===== src/rtl/cpu_pkg.sv =====
// Shared CPU pipeline definitions: default field widths, ALU logic-unit opcodes,
// the EX/MEM entry layout and the skid buffer state encoding.
package cpu_pkg;

    localparam int CPU_DATA_W = 32;
    localparam int CPU_REG_W  = 5;
    localparam int CPU_OP_W   = 4;

    localparam logic [CPU_OP_W-1:0] ALU_AND = 4'b0100;
    localparam logic [CPU_OP_W-1:0] ALU_OR  = 4'b0101;
    localparam logic [CPU_OP_W-1:0] ALU_XOR = 4'b0110;
    localparam logic [CPU_OP_W-1:0] ALU_NOR = 4'b0111;

    typedef struct packed {
        logic [CPU_DATA_W-1:0] result;
        logic [CPU_DATA_W-1:0] store_data;
        logic [CPU_REG_W-1:0]  rd;
        logic [CPU_OP_W-1:0]   alu_op;
        logic                  reg_write;
        logic                  mem_read;
        logic                  mem_write;
        logic                  zero;
    } ex_mem_entry_t;

    localparam int EX_MEM_ENTRY_W = $bits(ex_mem_entry_t);

    typedef enum logic [1:0] {
        SKID_EMPTY = 2'd0,
        SKID_ONE   = 2'd1,
        SKID_TWO   = 2'd2
    } skid_state_t;

    // True for the four opcodes handled by the ALU logic unit.
    function automatic logic is_logic_op(input logic [CPU_OP_W-1:0] op);
        return (op[CPU_OP_W-1:2] == 2'b01);
    endfunction

endpackage


===== src/rtl/ex_mem_pipe_skid_buffer.sv =====
// Generic 2-entry skid buffer (module skid_buffer): main register drives the
// downstream side, skid register absorbs one overflow entry, ready is registered.
module skid_buffer
    import cpu_pkg::*;
#(
    parameter int WIDTH = 8
) (
    input  logic             clk,
    input  logic             reset,
    input  logic             flush,
    input  logic             up_valid,
    output logic             up_ready,
    input  logic [WIDTH-1:0] up_data,
    output logic             dn_valid,
    input  logic             dn_ready,
    output logic [WIDTH-1:0] dn_data
);

    skid_state_t      state;
    logic [WIDTH-1:0] main_p1;
    logic [WIDTH-1:0] skid_p2;
    logic             vld_p1;
    logic             rdy_p1;
    logic             accept;
    logic             drain;

    assign accept = up_valid & rdy_p1;
    assign drain  = vld_p1 & dn_ready;

    // Stage boundary: upstream capture into main/skid registers.
    always_ff @(posedge clk or posedge reset) begin
        if (reset) begin
            state   <= SKID_EMPTY;
            vld_p1  <= 1'b0;
            rdy_p1  <= 1'b1;
            main_p1 <= '0;
            skid_p2 <= '0;
        end else if (flush) begin
            state  <= SKID_EMPTY;
            vld_p1 <= 1'b0;
            rdy_p1 <= 1'b1;
        end else begin
            case (state)
                SKID_EMPTY: begin
                    if (accept) begin
                        main_p1 <= up_data;
                        vld_p1  <= 1'b1;
                        state   <= SKID_ONE;
                    end
                end
                SKID_ONE: begin
                    if (accept && !drain) begin
                        skid_p2 <= up_data;
                        rdy_p1  <= 1'b0;
                        state   <= SKID_TWO;
                    end else if (accept && drain) begin
                        main_p1 <= up_data;
                    end else if (drain) begin
                        vld_p1 <= 1'b0;
                        state  <= SKID_EMPTY;
                    end
                end
                SKID_TWO: begin
                    // Ready is low here, so only a drain can happen.
                    if (drain) begin
                        main_p1 <= skid_p2;
                        rdy_p1  <= 1'b1;
                        state   <= SKID_ONE;
                    end
                end
                default: begin
                    state  <= SKID_EMPTY;
                    vld_p1 <= 1'b0;
                    rdy_p1 <= 1'b1;
                end
            endcase
        end
    end

    assign up_ready = rdy_p1;
    assign dn_valid = vld_p1;
    assign dn_data  = main_p1;

endmodule


===== src/rtl/ex_mem_pipe.sv =====
// EX/MEM pipeline hand-off: sanitises control at capture, adds a zero flag and
// buffers through a skid buffer. Define EX_MEM_FORWARD_EN to add forwarding taps.
module ex_mem_pipe
    import cpu_pkg::*;
#(
    parameter int DATA_W = CPU_DATA_W,
    parameter int REG_W  = CPU_REG_W,
    parameter int OP_W   = CPU_OP_W
) (
    input  logic              clk,
    input  logic              reset,
    input  logic              flush,
    input  logic              ex_valid,
    output logic              ex_ready,
    input  logic [DATA_W-1:0] ex_result,
    input  logic [DATA_W-1:0] ex_store_data,
    input  logic [REG_W-1:0]  ex_rd,
    input  logic [OP_W-1:0]   ex_alu_op,
    input  logic              ex_reg_write,
    input  logic              ex_mem_read,
    input  logic              ex_mem_write,
    output logic              mem_valid,
    input  logic              mem_ready,
    output logic [DATA_W-1:0] mem_result,
    output logic [DATA_W-1:0] mem_store_data,
    output logic [REG_W-1:0]  mem_rd,
    output logic [OP_W-1:0]   mem_alu_op,
    output logic              mem_reg_write,
    output logic              mem_mem_read,
    output logic              mem_mem_write,
    output logic              mem_zero
`ifdef EX_MEM_FORWARD_EN
    ,
    output logic              fwd_valid,
    output logic [REG_W-1:0]  fwd_rd,
    output logic [DATA_W-1:0] fwd_data
`endif
);

    typedef struct packed {
        logic [DATA_W-1:0] result;
        logic [DATA_W-1:0] store_data;
        logic [REG_W-1:0]  rd;
        logic [OP_W-1:0]   alu_op;
        logic              reg_write;
        logic              mem_read;
        logic              mem_write;
        logic              zero;
    } entry_t;

    localparam int ENTRY_W = $bits(entry_t);

    // A load+store combination is illegal: pass it on as a valid bubble.
    function automatic entry_t capture(
        input logic [DATA_W-1:0] result,
        input logic [DATA_W-1:0] store_data,
        input logic [REG_W-1:0]  rd,
        input logic [OP_W-1:0]   alu_op,
        input logic              reg_write,
        input logic              mem_read,
        input logic              mem_write
    );
        entry_t e;
        logic   illegal;
        illegal      = mem_read & mem_write;
        e.result     = result;
        e.store_data = store_data;
        e.rd         = rd;
        e.alu_op     = alu_op;
        e.reg_write  = reg_write & (rd != '0) & ~illegal;
        e.mem_read   = mem_read & ~illegal;
        e.mem_write  = mem_write & ~illegal;
        e.zero       = (result == '0);
        return e;
    endfunction

    entry_t             entry_p0;
    entry_t             entry_p1;
    logic [ENTRY_W-1:0] bits_p0;
    logic [ENTRY_W-1:0] bits_p1;

    assign entry_p0 = capture(ex_result, ex_store_data, ex_rd, ex_alu_op,
                              ex_reg_write, ex_mem_read, ex_mem_write);
    assign bits_p0  = entry_p0;

    // Stage boundary: execute -> memory register.
    skid_buffer #(
        .WIDTH(ENTRY_W)
    ) u_skid (
        .clk      (clk),
        .reset    (reset),
        .flush    (flush),
        .up_valid (ex_valid),
        .up_ready (ex_ready),
        .up_data  (bits_p0),
        .dn_valid (mem_valid),
        .dn_ready (mem_ready),
        .dn_data  (bits_p1)
    );

    assign entry_p1       = entry_t'(bits_p1);
    assign mem_result     = entry_p1.result;
    assign mem_store_data = entry_p1.store_data;
    assign mem_rd         = entry_p1.rd;
    assign mem_alu_op     = entry_p1.alu_op;
    assign mem_reg_write  = entry_p1.reg_write;
    assign mem_mem_read   = entry_p1.mem_read;
    assign mem_mem_write  = entry_p1.mem_write;
    assign mem_zero       = entry_p1.zero;

`ifdef EX_MEM_FORWARD_EN
    // Gated by valid so stale main-register data after a flush never forwards.
    assign fwd_valid = mem_valid & entry_p1.reg_write & ~entry_p1.mem_read;
    assign fwd_rd    = mem_valid ? entry_p1.rd : '0;
    assign fwd_data  = mem_valid ? entry_p1.result : '0;
`endif

endmodule

===== config.mk =====
export PLATFORM = asap7
export DESIGN_NAME = ex_mem_pipe
export DESIGN_NICKNAME = d
export VERILOG_FILES = /design/src/rtl/cpu_pkg.sv /design/src/rtl/ex_mem_pipe_skid_buffer.sv /design/src/rtl/ex_mem_pipe.sv
export SDC_FILE = /design/constraint.sdc
export NUM_CORES = 1
export LEC_CHECK = 0
export BUFFER_PORTS_ARGS = -buffer_cell BUFx4_ASAP7_75t_R
export CAP_MARGIN = 5
export CORE_UTILIZATION = 29
export CORNER = BC
export CTS_BUF_LIST = BUFx2_ASAP7_75t_R BUFx4_ASAP7_75t_R BUFx8_ASAP7_75t_R
export CTS_CLUSTER_SIZE = 24
export DETAILED_ROUTE_END_ITERATION = 10
export GPL_ROUTABILITY_DRIVEN = 0
export PLACE_DENSITY = 0.48
export SYNTH_ARGS = -nofsm -noshare
export SYNTH_HDL_FRONTEND = slang
export SYNTH_HIERARCHICAL = 1
export SYNTH_MINIMUM_KEEP_SIZE = 0
export SYNTH_SLANG_ARGS = --single-unit

===== constraint.sdc =====
# times in ps, capacitances in fF
create_clock -name clk -period 1270 [get_ports clk]
set_input_delay 317.5 -clock clk [delete_from_list [all_inputs] [get_ports clk]]
set_output_delay 317.5 -clock clk [all_outputs]
set_load 1 [all_outputs]

# Word level (Yosys, flattened, before mapping)
# Cells that the tools add are included.
# totals
ff_bits	158
out_inout_bits	79
word_cells	64
# classes
n_eq_ne	16
n_mux	22
bitwise	9
n_reduce_logical	12
# ops
op	n
$mux 77	4
$pmux 77 s3	1
$logic_not 32->1	1
$mux 2	6
$ne 3x2->1 const B	4
$mux 1	8
$and 1x1->1	7
$ne 2x1->1 const B	3
$ne 2x2->1 const B	3
$ne 3x3->1 const B	2
$pmux 1 s3	2
$pmux 2 s3	1
$reduce_and 3->1	2
$reduce_and 6->1	1
$reduce_and 5->1	1
$reduce_bool 5->1	1
$ne 4x2->1 const B	1
$ne 4x3->1 const B	1
$reduce_and 4->1	1
$reduce_bool 3->1	1
$eq 2x1->1 const B	1
$eq 2x2->1 const B	1
$logic_and 1x1->1	2
$logic_not 2->1	1
other kinds (2)	3

# Depth between registers and ports, before layout
# Gate-level depths: netlist of run 1.
# depth
ltp_word	6
mapped_depth	7

# By module
# The synthesis of run 1 kept the hierarchy.
# by_module_without_submodules
mod	n_inst	cells_each	area_each_um2	seq_area_each_um2
skid_buffer	1	711	112.251	59.895
ex_mem_pipe	1	19	1.764	0.000

# Worst setup path before layout of run 1
# Ideal clock, no wire load.
# synth_timing
kind	input to register
startpoint	input port flush
endpoint	register u_skid.main_p1[0] (netlist: u_skid/dn_data[0])
arrival_ps	444.0
t_required_ps	1255.3
slack_ps	811.3
path_stages	7
path_buffers	2
cell_sequence	INVx1 > AND2x2 > AO32x2 > NAND2x2 > BUFx3 > BUFx3 > AO22x2
# synth_between
elab_chain_len	2
# synth_rtl
item	line	rtl
start: declaration	ex_mem_pipe.sv:12	input logic flush,
$not 1->1 (no line)	n/a	
$reduce_and 6->1 (no line)	n/a	
end signal: assignment	ex_mem_pipe_skid_buffer.sv:46	main_p1 <= up_data;
end signal: assignment	ex_mem_pipe_skid_buffer.sv:57	main_p1 <= up_data;
end signal: assignment	ex_mem_pipe_skid_buffer.sv:66	main_p1 <= skid_p2;
end: declaration	ex_mem_pipe_skid_buffer.sv:20	logic [WIDTH-1:0] main_p1;
# Every way passes these cells.
# A chain may end at the register's enable or synchronous reset.

# Final worst setup path of run 1
# layout_timing
startpoint	input port ex_valid
endpoint	register u_skid.main_p1[59] (netlist: u_skid/dn_data[59])
# layout_between
elab_chain_len	4
elab_cells_between_ends	7
# layout_rtl
item	line	rtl
start: declaration	ex_mem_pipe.sv:13	input logic ex_valid,
$and 1x1->1 *	ex_mem_pipe_skid_buffer.sv:27	assign accept = up_valid & rdy_p1;
$logic_and 1x1->1, on equally long branches	ex_mem_pipe_skid_buffer.sv:52, ex_mem_pipe_skid_buffer.sv:56	
$ne 2x2->1 (no line) or $ne 2x1->1 (tied branches)	n/a	
$reduce_and 6->1 (no line) *	n/a	
# Every way passes the cells marked *; elsewhere a longest branch is shown, timed or not.

==> metrics.md, run 1 <==
| Metric | Value |
|---|---|
| Critical path class | input port to flip-flop |
| Root buffer cell | BUFx4 |
| Num rows | 73 |
| Mapped cell area | around 110 um^2 |
| Die Span Y | about 22 um |
| TritonCTS Sinks | approximately 160 |
| Post-DP Area | approximately 140 um^2 |
| DPL Wire Length | approximately 1600 um |
| Worst-path clk slew | 13 ps |
| GRT Util Overall | between 6 and 7% |
| Worst Hold Depth | 2 |
| Worst setup EP type | flip-flop |
| Final setup viols | 0 |
| First-pass GRT wire length | roughly 4000 um |
| Hold Path End | u_skid/dn_data[41] |
| Netlist cell types | 28 |
| Die area | ~480 um^2 |
| M3 wire length | 1239 um |
| Initial DRC Count | 160 |
| CTS tree | done |
| FF-to-FF Start | u_skid/state[1] |
| Sequential Area | approximately 60 um^2 |
| Type of origin of the critical path | input port |
| Hold buffer count at CTS | 0 |
| Setup tns final | 0 ps |
| Worst endpoint required time | 1312 ps |
| Fin nets | ~1.1k |
| Max_cap viols | 0 |
| # H-tree levels | 4 |
| Crit-path max cell delay | roughly 130 ps |
| Post-route ant nets | 0 |
| Outcome | finished, final reports clean |
| Layout cell share with drive strength beyond 1 | 38.91% |
| Area leader, netlist | DFFASRHQNx1 |
| Area Growth Syn to Fin | 23.73% |
| Post-layout util | roughly 36% |
| Hold crit path type | flip-flop to flip-flop |
| Core Box Area | around 400 um^2 |
| Max-slew headroom | ~15% |
| Vias in the first global route | roughly 7.4k |
| GRT Residual Overflow | 0 |
| Simple-Gate Fraction of Synth Area | roughly 14% |
| Top cell type's share of synthesized area | roughly 53% |
| Period utilization | between 40% and 50% |
| DRT Pass-1 Iters | 4 |
| WL/cell | 2.244 um |
| Max-slew violations | 0 |
| Die Span X | 21.83 um |
| Achievable clock frequency | around 1700 MHz |
| Total wire length | approximately 2600 um |
| Top Metal Used | M5 |
| Register-to-Register Path Depth | 5 |
| Clock Latency Late Sink | between 50 and 60 ps |
| Unrepaired setup endpoints after global routing | no |
| Wl on M2 | 1098 um |
| Most common cell after layout, fill and taps aside | BUFx4 |
| Hold Fails Final Rpt | 0 |
| Hold_ws | 48.22 ps |
| I/O Buffers | approximately 160 |
| Footprint of the multi-input gates | 45.05 um^2 |
| Clock period minus worst slack | around 600 ps |
| Initial Util | slightly below 30% |
| Post-synthesis adder-cell area fraction | 0% |
| Vias per inst | 6.786 |
| Reg2reg setup slack | 879 ps |
| Vias | just under 8k |
| Skew final | ~3.2 ps |
| Fill count | 1973 |
| Num CTS Buffers | 17 |
| PnR worst setup slack | 670.4 ps |
| Largest family of logic cells by synthesized area | compound AO/OA/AOI/OAI gates |
| Setup WS pre-CTS | 616.7 ps |
| Largest net degree at the start of global routing | roughly 90 |
| WL M4 | 179 um |
| Mean post-synth cell area | between 0.15 and 0.2 um^2 |
| Resized cells post-CTS | 0 |
| Sequential cell area fraction in the yosys report | between 50 and 60% |
| Synthesized flop and latch total | roughly 160 |
| Min-delay src | u_skid/dn_data[41] |
| Leak | 65.54 nW |
| Top cells by area, synth | DFFASRHQNx1, NAND2x1, OA211x2, OA21x2, AO22x1 |
| Crit path arrival time | 642 ps |
| XOR/XNOR Fraction of Synth Area | less than 1% |
| Io pins | between 150 and 200 |
| Final non-filler cell total | 1169 |
| Crit path cell chain | BUFx4 > AND3x1 > OR3x2 > NAND2x2 > AO22x1 |
| R2r endpoint | u_skid/dn_data[59] |
| Most frequent cells in the layout | BUFx4, DFFASRHQNx1, TIEHIx1, NAND2x1, INVx1 |
| Pwr Density | approximately 5500 mW/mm^2 |
| CTS Buffer Depth | 2 |
| Final instance area | approximately 140 um^2 |
| Synth Warn # | 33 |
| Post-Syn Instances | 730 |
| Worst-Margin Slew | between 200 and 300 ps |
| Worst Path Max Fanout | 78 |
| Crit path max-delay cell type | NAND2x2 |
| Max IR drop VDD | approximately 1100 uV |
| Dpl cells | 1139 |
| DRC | 0 |
| Pwr Total | 0.7731 mW |
| Setup bufs post-CTS | 0 |
| Ant diodes | 0 |
| Compound-cell area share of the yosys netlist | between 20 and 25% |
-- power breakdown --
| group | switching, mW | internal (mW) | leakage, nW |
|---|---|---|---|
| Combinational | 0.107 | 0.171 | 43.1 |
| Clock | 0.0684 | 0.0806 | 3.62 |
| Sequential | 0.0491 | 0.296 | 18.8 |
-- routing by layer --
metal	vias up	global-route usage, %
M1	2891	-
M2	4568	15.36
M3	359	12.98
M4	115	2.527
M5	0	2.442
M6	0	0
M7	-	0
-- worst max-delay path by stage --
| stage | end | cells past startpoint | from | slack, ps |
|---|---|---|---|---|
| final | u_skid/dn_data[59] | 5 | ex_valid | 670 |
| after global routing | u_skid/dn_data[67] | 5 | ex_valid | 661 |
| after CTS | u_skid/dn_data[68] | 5 | ex_valid | 675 |
| after detailed placement | u_skid/dn_data[51] | 5 | ex_valid | 617 |
| after global placement | u_skid/dn_data[48] | 5 | ex_valid | 616 |
| after floorplan | u_skid/up_ready | 1 | reset | 542 |
-- cell usage after synthesis, drive strengths merged --
cell type,instances
OR4,11
AND3,3
NOR2,4
XNOR2,1
BUF,58
OR5,1
AO22,77
AO32,2
AND2,6
OA21,79
AND4,1
AO21,3
INV,87
OR2,1
OR3,2
DFFASRHQN,158
TIEHI,1
OA211,79
NAND2,156
-- state kept, by name, summed over array words and instances, names as in the netlist --
name	count
u_skid/dn_data	77
u_skid/dn_valid	1
u_skid/skid_p2	77
u_skid/state	2
u_skid/up_ready	1
-- cell type report --
type | instances | share of cell area, %
Timing Repair Buffer | 164 | 11.85
Tie cell | 158 | 4.899
Inverter | 87 | 2.770
Clock inverter | 6 | 0.2894
Tap cell | 146 | 3.018
Multi-Input combinational cell | 426 | 31.93
Sequential cell | 158 | 42.46
Clock buffer | 24 | 2.780
-- critical path: cells and delay by family --
kind | cells | cell delay, ps
simple gates | 3 | 233
buf+inv | 1 | 17
compound gates | 1 | 42
-- kinds of logic after synthesis --
| kind of cell | Yosys count |
|---|---|
| compound gates | 240 |
| xor+xnor | 1 |
| other cells | 1 |
| simple gates | 185 |
| flops | 158 |
| buf+inv | 145 |
(Power assumes the default switching activity.)
==> run 2: changes to the inputs <==
- ABC_AREA: not set -> 1
- clock period: 1270 -> 622 ps (I/O delays scaled with it)
==> metrics.md, run 2 <==
| Metric | Value |
|---|---|
| Top FF cell, synth | DFFASRHQNx1 |
| Hold buffer count at CTS | 0 |
| Layout cell share with drive strength beyond 1 | between 10% and 20% |
| M3 wire length | roughly 1300 um |
| Post-route ant nets | 0 |
| Largest net degree at the start of global routing | about 100 |
| Footprint of the multi-input gates | 51.88 um^2 |
| Wl on M2 | about 1100 um |
| First-pass GRT wire length | 4209 um |
| Mapped cell area | 120.4 um^2 |
| GRT Util Overall | under 10% |
| Root buffer cell | BUFx4 |
| Dpl cells | roughly 1.3k |
| Max-slew violations | 0 |
| I/O Buffers | about 160 |
| Worst setup EP type | flip-flop |
| CTS tree | done |
| Vias | a little over 8k |
| Max-slew headroom | between 20% and 30% |
| Max_cap viols | 0 |
| Die Span X | 22.38 um |
| Ant diodes | 0 |
| Worst endpoint required time | ~670 ps |
| Most frequent cells in the layout | NOR2x1, BUFx4, DFFASRHQNx1, TIEHIx1, AO21x1 |
| CTS Buffer Depth | 2 |
| Top cells by area, synth | DFFASRHQNx1, OAI21x1, NOR2x1, AO21x1, INVx1 |
| Worst-Margin Slew | 233.0 ps |
| Num CTS Buffers | 17 |
| Synth Warn # | 33 |
| Achievable clock frequency | around 2900 MHz |
| Clock period minus worst slack | ~350 ps |
| Initial Util | between 20% and 30% |
| Total wire length | 2695 um |
| Vias in the first global route | roughly 7.5k |
| Crit path launch | u_skid/state[0] |
| Pwr Density | 13640 mW/mm^2 |
| Skew final | roughly 4.3 ps |
| Mean post-synth cell area | between 0.1 and 0.15 um^2 |
| Io pins | 160 |
| WL M4 | ~160 um |
| Synthesized flop and latch total | 158 |
| DRT Pass-1 Iters | 4 |
| Die Span Y | between 20 and 25 um |
| TritonCTS Sinks | around 160 |
| Netlist cell types | 22 |
| Hold Fails Final Rpt | 0 |
| Type of origin of the critical path | flip-flop |
| Setup bufs post-CTS | 0 |
| Hold_ws | roughly 44 ps |
| Period utilization | roughly 56% |
| Min-delay src | u_skid/dn_data[23] |
| Vias per inst | ~6.3 |
| DPL Wire Length | 1776 um |
| Leak | around 65 nW |
| Area leader, netlist | DFFASRHQNx1 |
| Final setup viols | 0 |
| Resized cells post-CTS | 0 |
| # H-tree levels | 4 |
| WL/cell | 2.088 um |
| GRT Residual Overflow | 0 |
| Synth async-reset ratio | 100.0% |
| Die area | 500.6 um^2 |
| Core Box Area | a little over 400 um^2 |
| Final non-filler cell total | 1291 |
| Post-Syn Instances | 840 |
| Top cell type's share of synthesized area | between 40% and 50% |
| Worst Path Max Fanout | 100 |
| Outcome | finished, final reports clean |
| Sequential Area | ~60 um^2 |
| Unrepaired setup endpoints after global routing | no |
| Fin nets | roughly 1.2k |
| Hold crit path type | flip-flop to flip-flop |
| Top-count cell post-synth | NOR2x1 |
| Sequential cell area fraction in the yosys report | 49.75% |
| Setup tns final | 0 ps |
| Critical path class | flip-flop to flip-flop |
| DRC | 0 |
| Worst-path clk slew | about 14 ps |
| Commonest cells post-synth | NOR2x1, DFFASRHQNx1, AO21x1 |
| Area Growth Syn to Fin | 23.67% |
| Crit path arrival time | around 390 ps |
| Num rows | 75 |
| Clock Latency Late Sink | between 60 and 70 ps |
| Fill count | 2043 |
| Max IR drop VDD | roughly 5200 uV |
| FF-to-FF Start | u_skid/state[0] |
| Initial DRC Count | 179 |
| Most common cell after layout, fill and taps aside | NOR2x1 |
==> run 2: area by class of cell <==
type	instances	area share, %
Clock inverter	10	0.5092
Sequential cell	158	40.22
Timing Repair Buffer	170	11.74
Tap cell	150	2.937
Clock buffer	22	2.399
Multi-Input combinational cell	533	34.84
Tie cell	158	4.641
Inverter	90	2.712
==> run 2: layer usage <==
metal  vias to the layer above  global-route usage, %  share of wire [%]
M1                        3122                      -                  -
M2                        4522                  15.45                 41
M3                         315                  12.91                 49
M4                         118                  2.226                5.9
M5                           0                  2.368                3.9
M6                           0                      0                  0
M7                           -                      0                  0
==> run 2: logic make-up after synthesis <==
group / count (synthesis) / synth area share, %
and+or+nand+nor: 214 / 15.90
buffers and inverters: 148 / 7.229
DFF: 158 / 49.75
other: 1 / 0.03633
AOI/OAI and AO/OA: 319 / 27.09
==> run 2: final timing paths <==
| path | slack, ps | cells after the start | to |
|---|---|---|---|
| worst max register to register | 274 | 6 | u_skid/dn_data[48] |
| worst max-delay path | 274 | 6 | u_skid/dn_data[48] |
| worst min register to register | 44 | 3 | u_skid/dn_data[23] |
| max in group asynchronous | 395 | 3 | u_skid/dn_data[71] |
| worst min-delay path | 44 | 3 | u_skid/dn_data[23] |
| min in group asynchronous | 113 | 2 | u_skid/dn_valid |
==> run 2: per-stage QoR <==
| step | utilization [%] | power (mW) | setup slack [ps] | instance area [um^2] |
|---|---|---|---|---|
| 2_1_floorplan | - | 1.494 | 56.38 | 127.3 |
| 3_3_place_gp | 35.16 | 1.741 | 240.3 | 144.6 |
| 3_5_place_dp | 35.16 | 1.745 | 237.5 | 144.6 |
| 4_1_cts | 36.22 | 2.049 | 279.6 | 148.9 |
| 5_1_grt | 36.22 | 2.119 | 252.3 | 148.9 |
| 6_report | 36.22 | 2.031 | 273.6 | 148.9 |
==> run 2: where the power goes <==
group	internal (mW)	switching (mW)
sequential	0.654	0.0990
clock	0.154	0.150
combinational	0.439	0.534
==> run 2: critical path, stage by stage, from the launching register on <==
cell and delay [ps]:
DFFASRHQNx1 49, INVx1 18, NOR2x2 66, BUFx6f 46
NOR2x1 20, AO21x1 21, OAI21x1 10
==> run 3: changes to the inputs <==
- clock period: 622 -> 340 ps (I/O delays scaled with it)
==> metrics.md, run 3 (synthesis gave the netlist of run 2 again) <==
| Metric | Value |
|---|---|
| CTS tree | done |
| Die Span X | 22.38 um |
| PnR worst setup slack | roughly 70 ps |
| Most common cell after layout, fill and taps aside | NOR2x1 |
| Setup bufs post-CTS | 0 |
| Area Growth Syn to Fin | 24.86% |
| Final setup viols | 0 |
| Most frequent cells in the layout | NOR2x1, BUFx4, DFFASRHQNx1, TIEHIx1, AO21x1 |
| DRT Pass-1 Iters | 4 |
| Root buffer cell | BUFx4 |
| Total wire length | between 2000 and 3000 um |
| Hold Fails Final Rpt | 0 |
| Clock period minus worst slack | around 270 ps |
| Worst setup EP type | flip-flop |
| Fill count | roughly 2.1k |
| Hold_ws | 41.73 ps |
| Post-route ant nets | 0 |
| Worst-Margin Slew | ~290 ps |
| Setup WS pre-CTS | ~70 ps |
| Footprint of the multi-input gates | a little over 50 um^2 |
| Hold crit path type | input port to asynchronous set/reset pin |
| Max-slew violations | 0 |
| Hold buffer count at CTS | 0 |
| Worst Path Max Fanout | 90 |
| Num CTS Buffers | 17 |
| Die area | approximately 500 um^2 |
| WL/cell | between 2 and 2.5 um |
| Skew final | 4.043 ps |
| First-pass GRT wire length | 4293 um |
| CTS Buffer Depth | 2 |
| Crit path arrival time | roughly 310 ps |
| Critical path class | flip-flop to flip-flop |
| GRT Residual Overflow | 0 |
| Vias | 8145 |
| Clock Latency Late Sink | 61 ps |
| DPL Wire Length | 1814 um |
| Type of origin of the critical path | flip-flop |
| Max IR drop VDD | 5947 uV |
| Ant diodes | 0 |
| Initial Util | between 20% and 30% |
| Largest net degree at the start of global routing | 91 |
| Max-slew headroom | approximately 11% |
| Max_cap viols | 0 |
| Vias per inst | between 6 and 7 |
| Resized cells post-CTS | 0 |
| Num rows | 75 |
| Outcome | finished, final reports clean |
| Die Span Y | around 22 um |
| Leak | between 60 and 70 nW |
| Achievable clock frequency | 3705 MHz |
| Setup tns final | 0 ps |
| Io pins | 160 |
| Worst-path clk slew | about 13 ps |
| I/O Buffers | 159 |
| Layout cell share with drive strength beyond 1 | roughly a fifth |
| # H-tree levels | 4 |
| Sequential Area | 59.89 um^2 |
| DRC | 0 |
| Period utilization | between 70% and 80% |
| Vias in the first global route | just under 8k |
| Initial DRC Count | roughly 180 |
| TritonCTS Sinks | roughly 160 |
| GRT Util Overall | around 6.8% |
| Core Box Area | 411.2 um^2 |
| Post-layout util | between 30% and 40% |
| Pwr Density | ~25000 mW/mm^2 |
| Fin nets | around 1.2k |
| Worst endpoint required time | 384 ps |
| Unrepaired setup endpoints after global routing | no |
## run 3: final timing paths
path	from	end	slack (ps)	cells past startpoint
setup / recovery	u_skid/state[0]	u_skid/dn_data[59]	70	6
max in group asynchronous	reset	u_skid/dn_data[45]	191	3
setup reg to reg	u_skid/state[0]	u_skid/dn_data[59]	70	6
min in group clk	ex_store_data[28]	u_skid/skid_p2[41]	43	2
hold reg to reg	u_skid/dn_data[17]	u_skid/dn_data[17]	45	3
hold / removal	reset	u_skid/dn_data[19]	42	2
## run 3: report_power, final
group | total, mW | internal [mW] | switching [mW]
Combinational | 1.80 | 0.809 | 0.988
Sequential | 1.37 | 1.20 | 0.177
Clock | 0.563 | 0.291 | 0.272
Total | 3.73 | 2.30 | 1.44
## run 3: per-layer routing
metal / up-vias / global-route usage [%] / wire [um]
M4: 115 / 2.211 / 141
M3: 286 / 12.97 / 1297
M1: 3146 / - / -
M2: 4598 / 16.03 / 1182
M5: 0 / 2.392 / 100
M6: 0 / 0 / 0
M7: - / 0 / 0
## run 3: cell type report
| cell class | count | area share, % |
|---|---|---|
| well taps | 150 | 2.910 |
| inverters | 90 | 2.686 |
| clock inverters | 10 | 0.4946 |
| tie cells | 158 | 4.597 |
| multi-input cells | 533 | 34.51 |
| repair buffers | 182 | 12.52 |
| flip-flops and latches | 158 | 39.84 |
| clock buffers | 22 | 2.444 |
## run 3: per-stage QoR
| stage | power (mW) | instances | area [um^2] |
|---|---|---|---|
| 2_1_floorplan | 2.727 | 997 | 127.3 |
| 3_3_place_gp | 3.196 | 1271 | 145.9 |
| 3_5_place_dp | 3.203 | 1271 | 145.9 |
| 4_1_cts | 3.772 | 1303 | 150.3 |
| 5_1_grt | 3.900 | 1303 | 150.3 |
| 6_report | 3.734 | 1303 | 150.3 |
## run 3: worst max-delay path, stage by stage (launching register included)
cell         delay (ps)
DFFASRHQNx1          49
INVx1                18
NOR2x2               16
BUFx6f               27
NOR2x1               23
AO21x1               22
OAI21x1               9
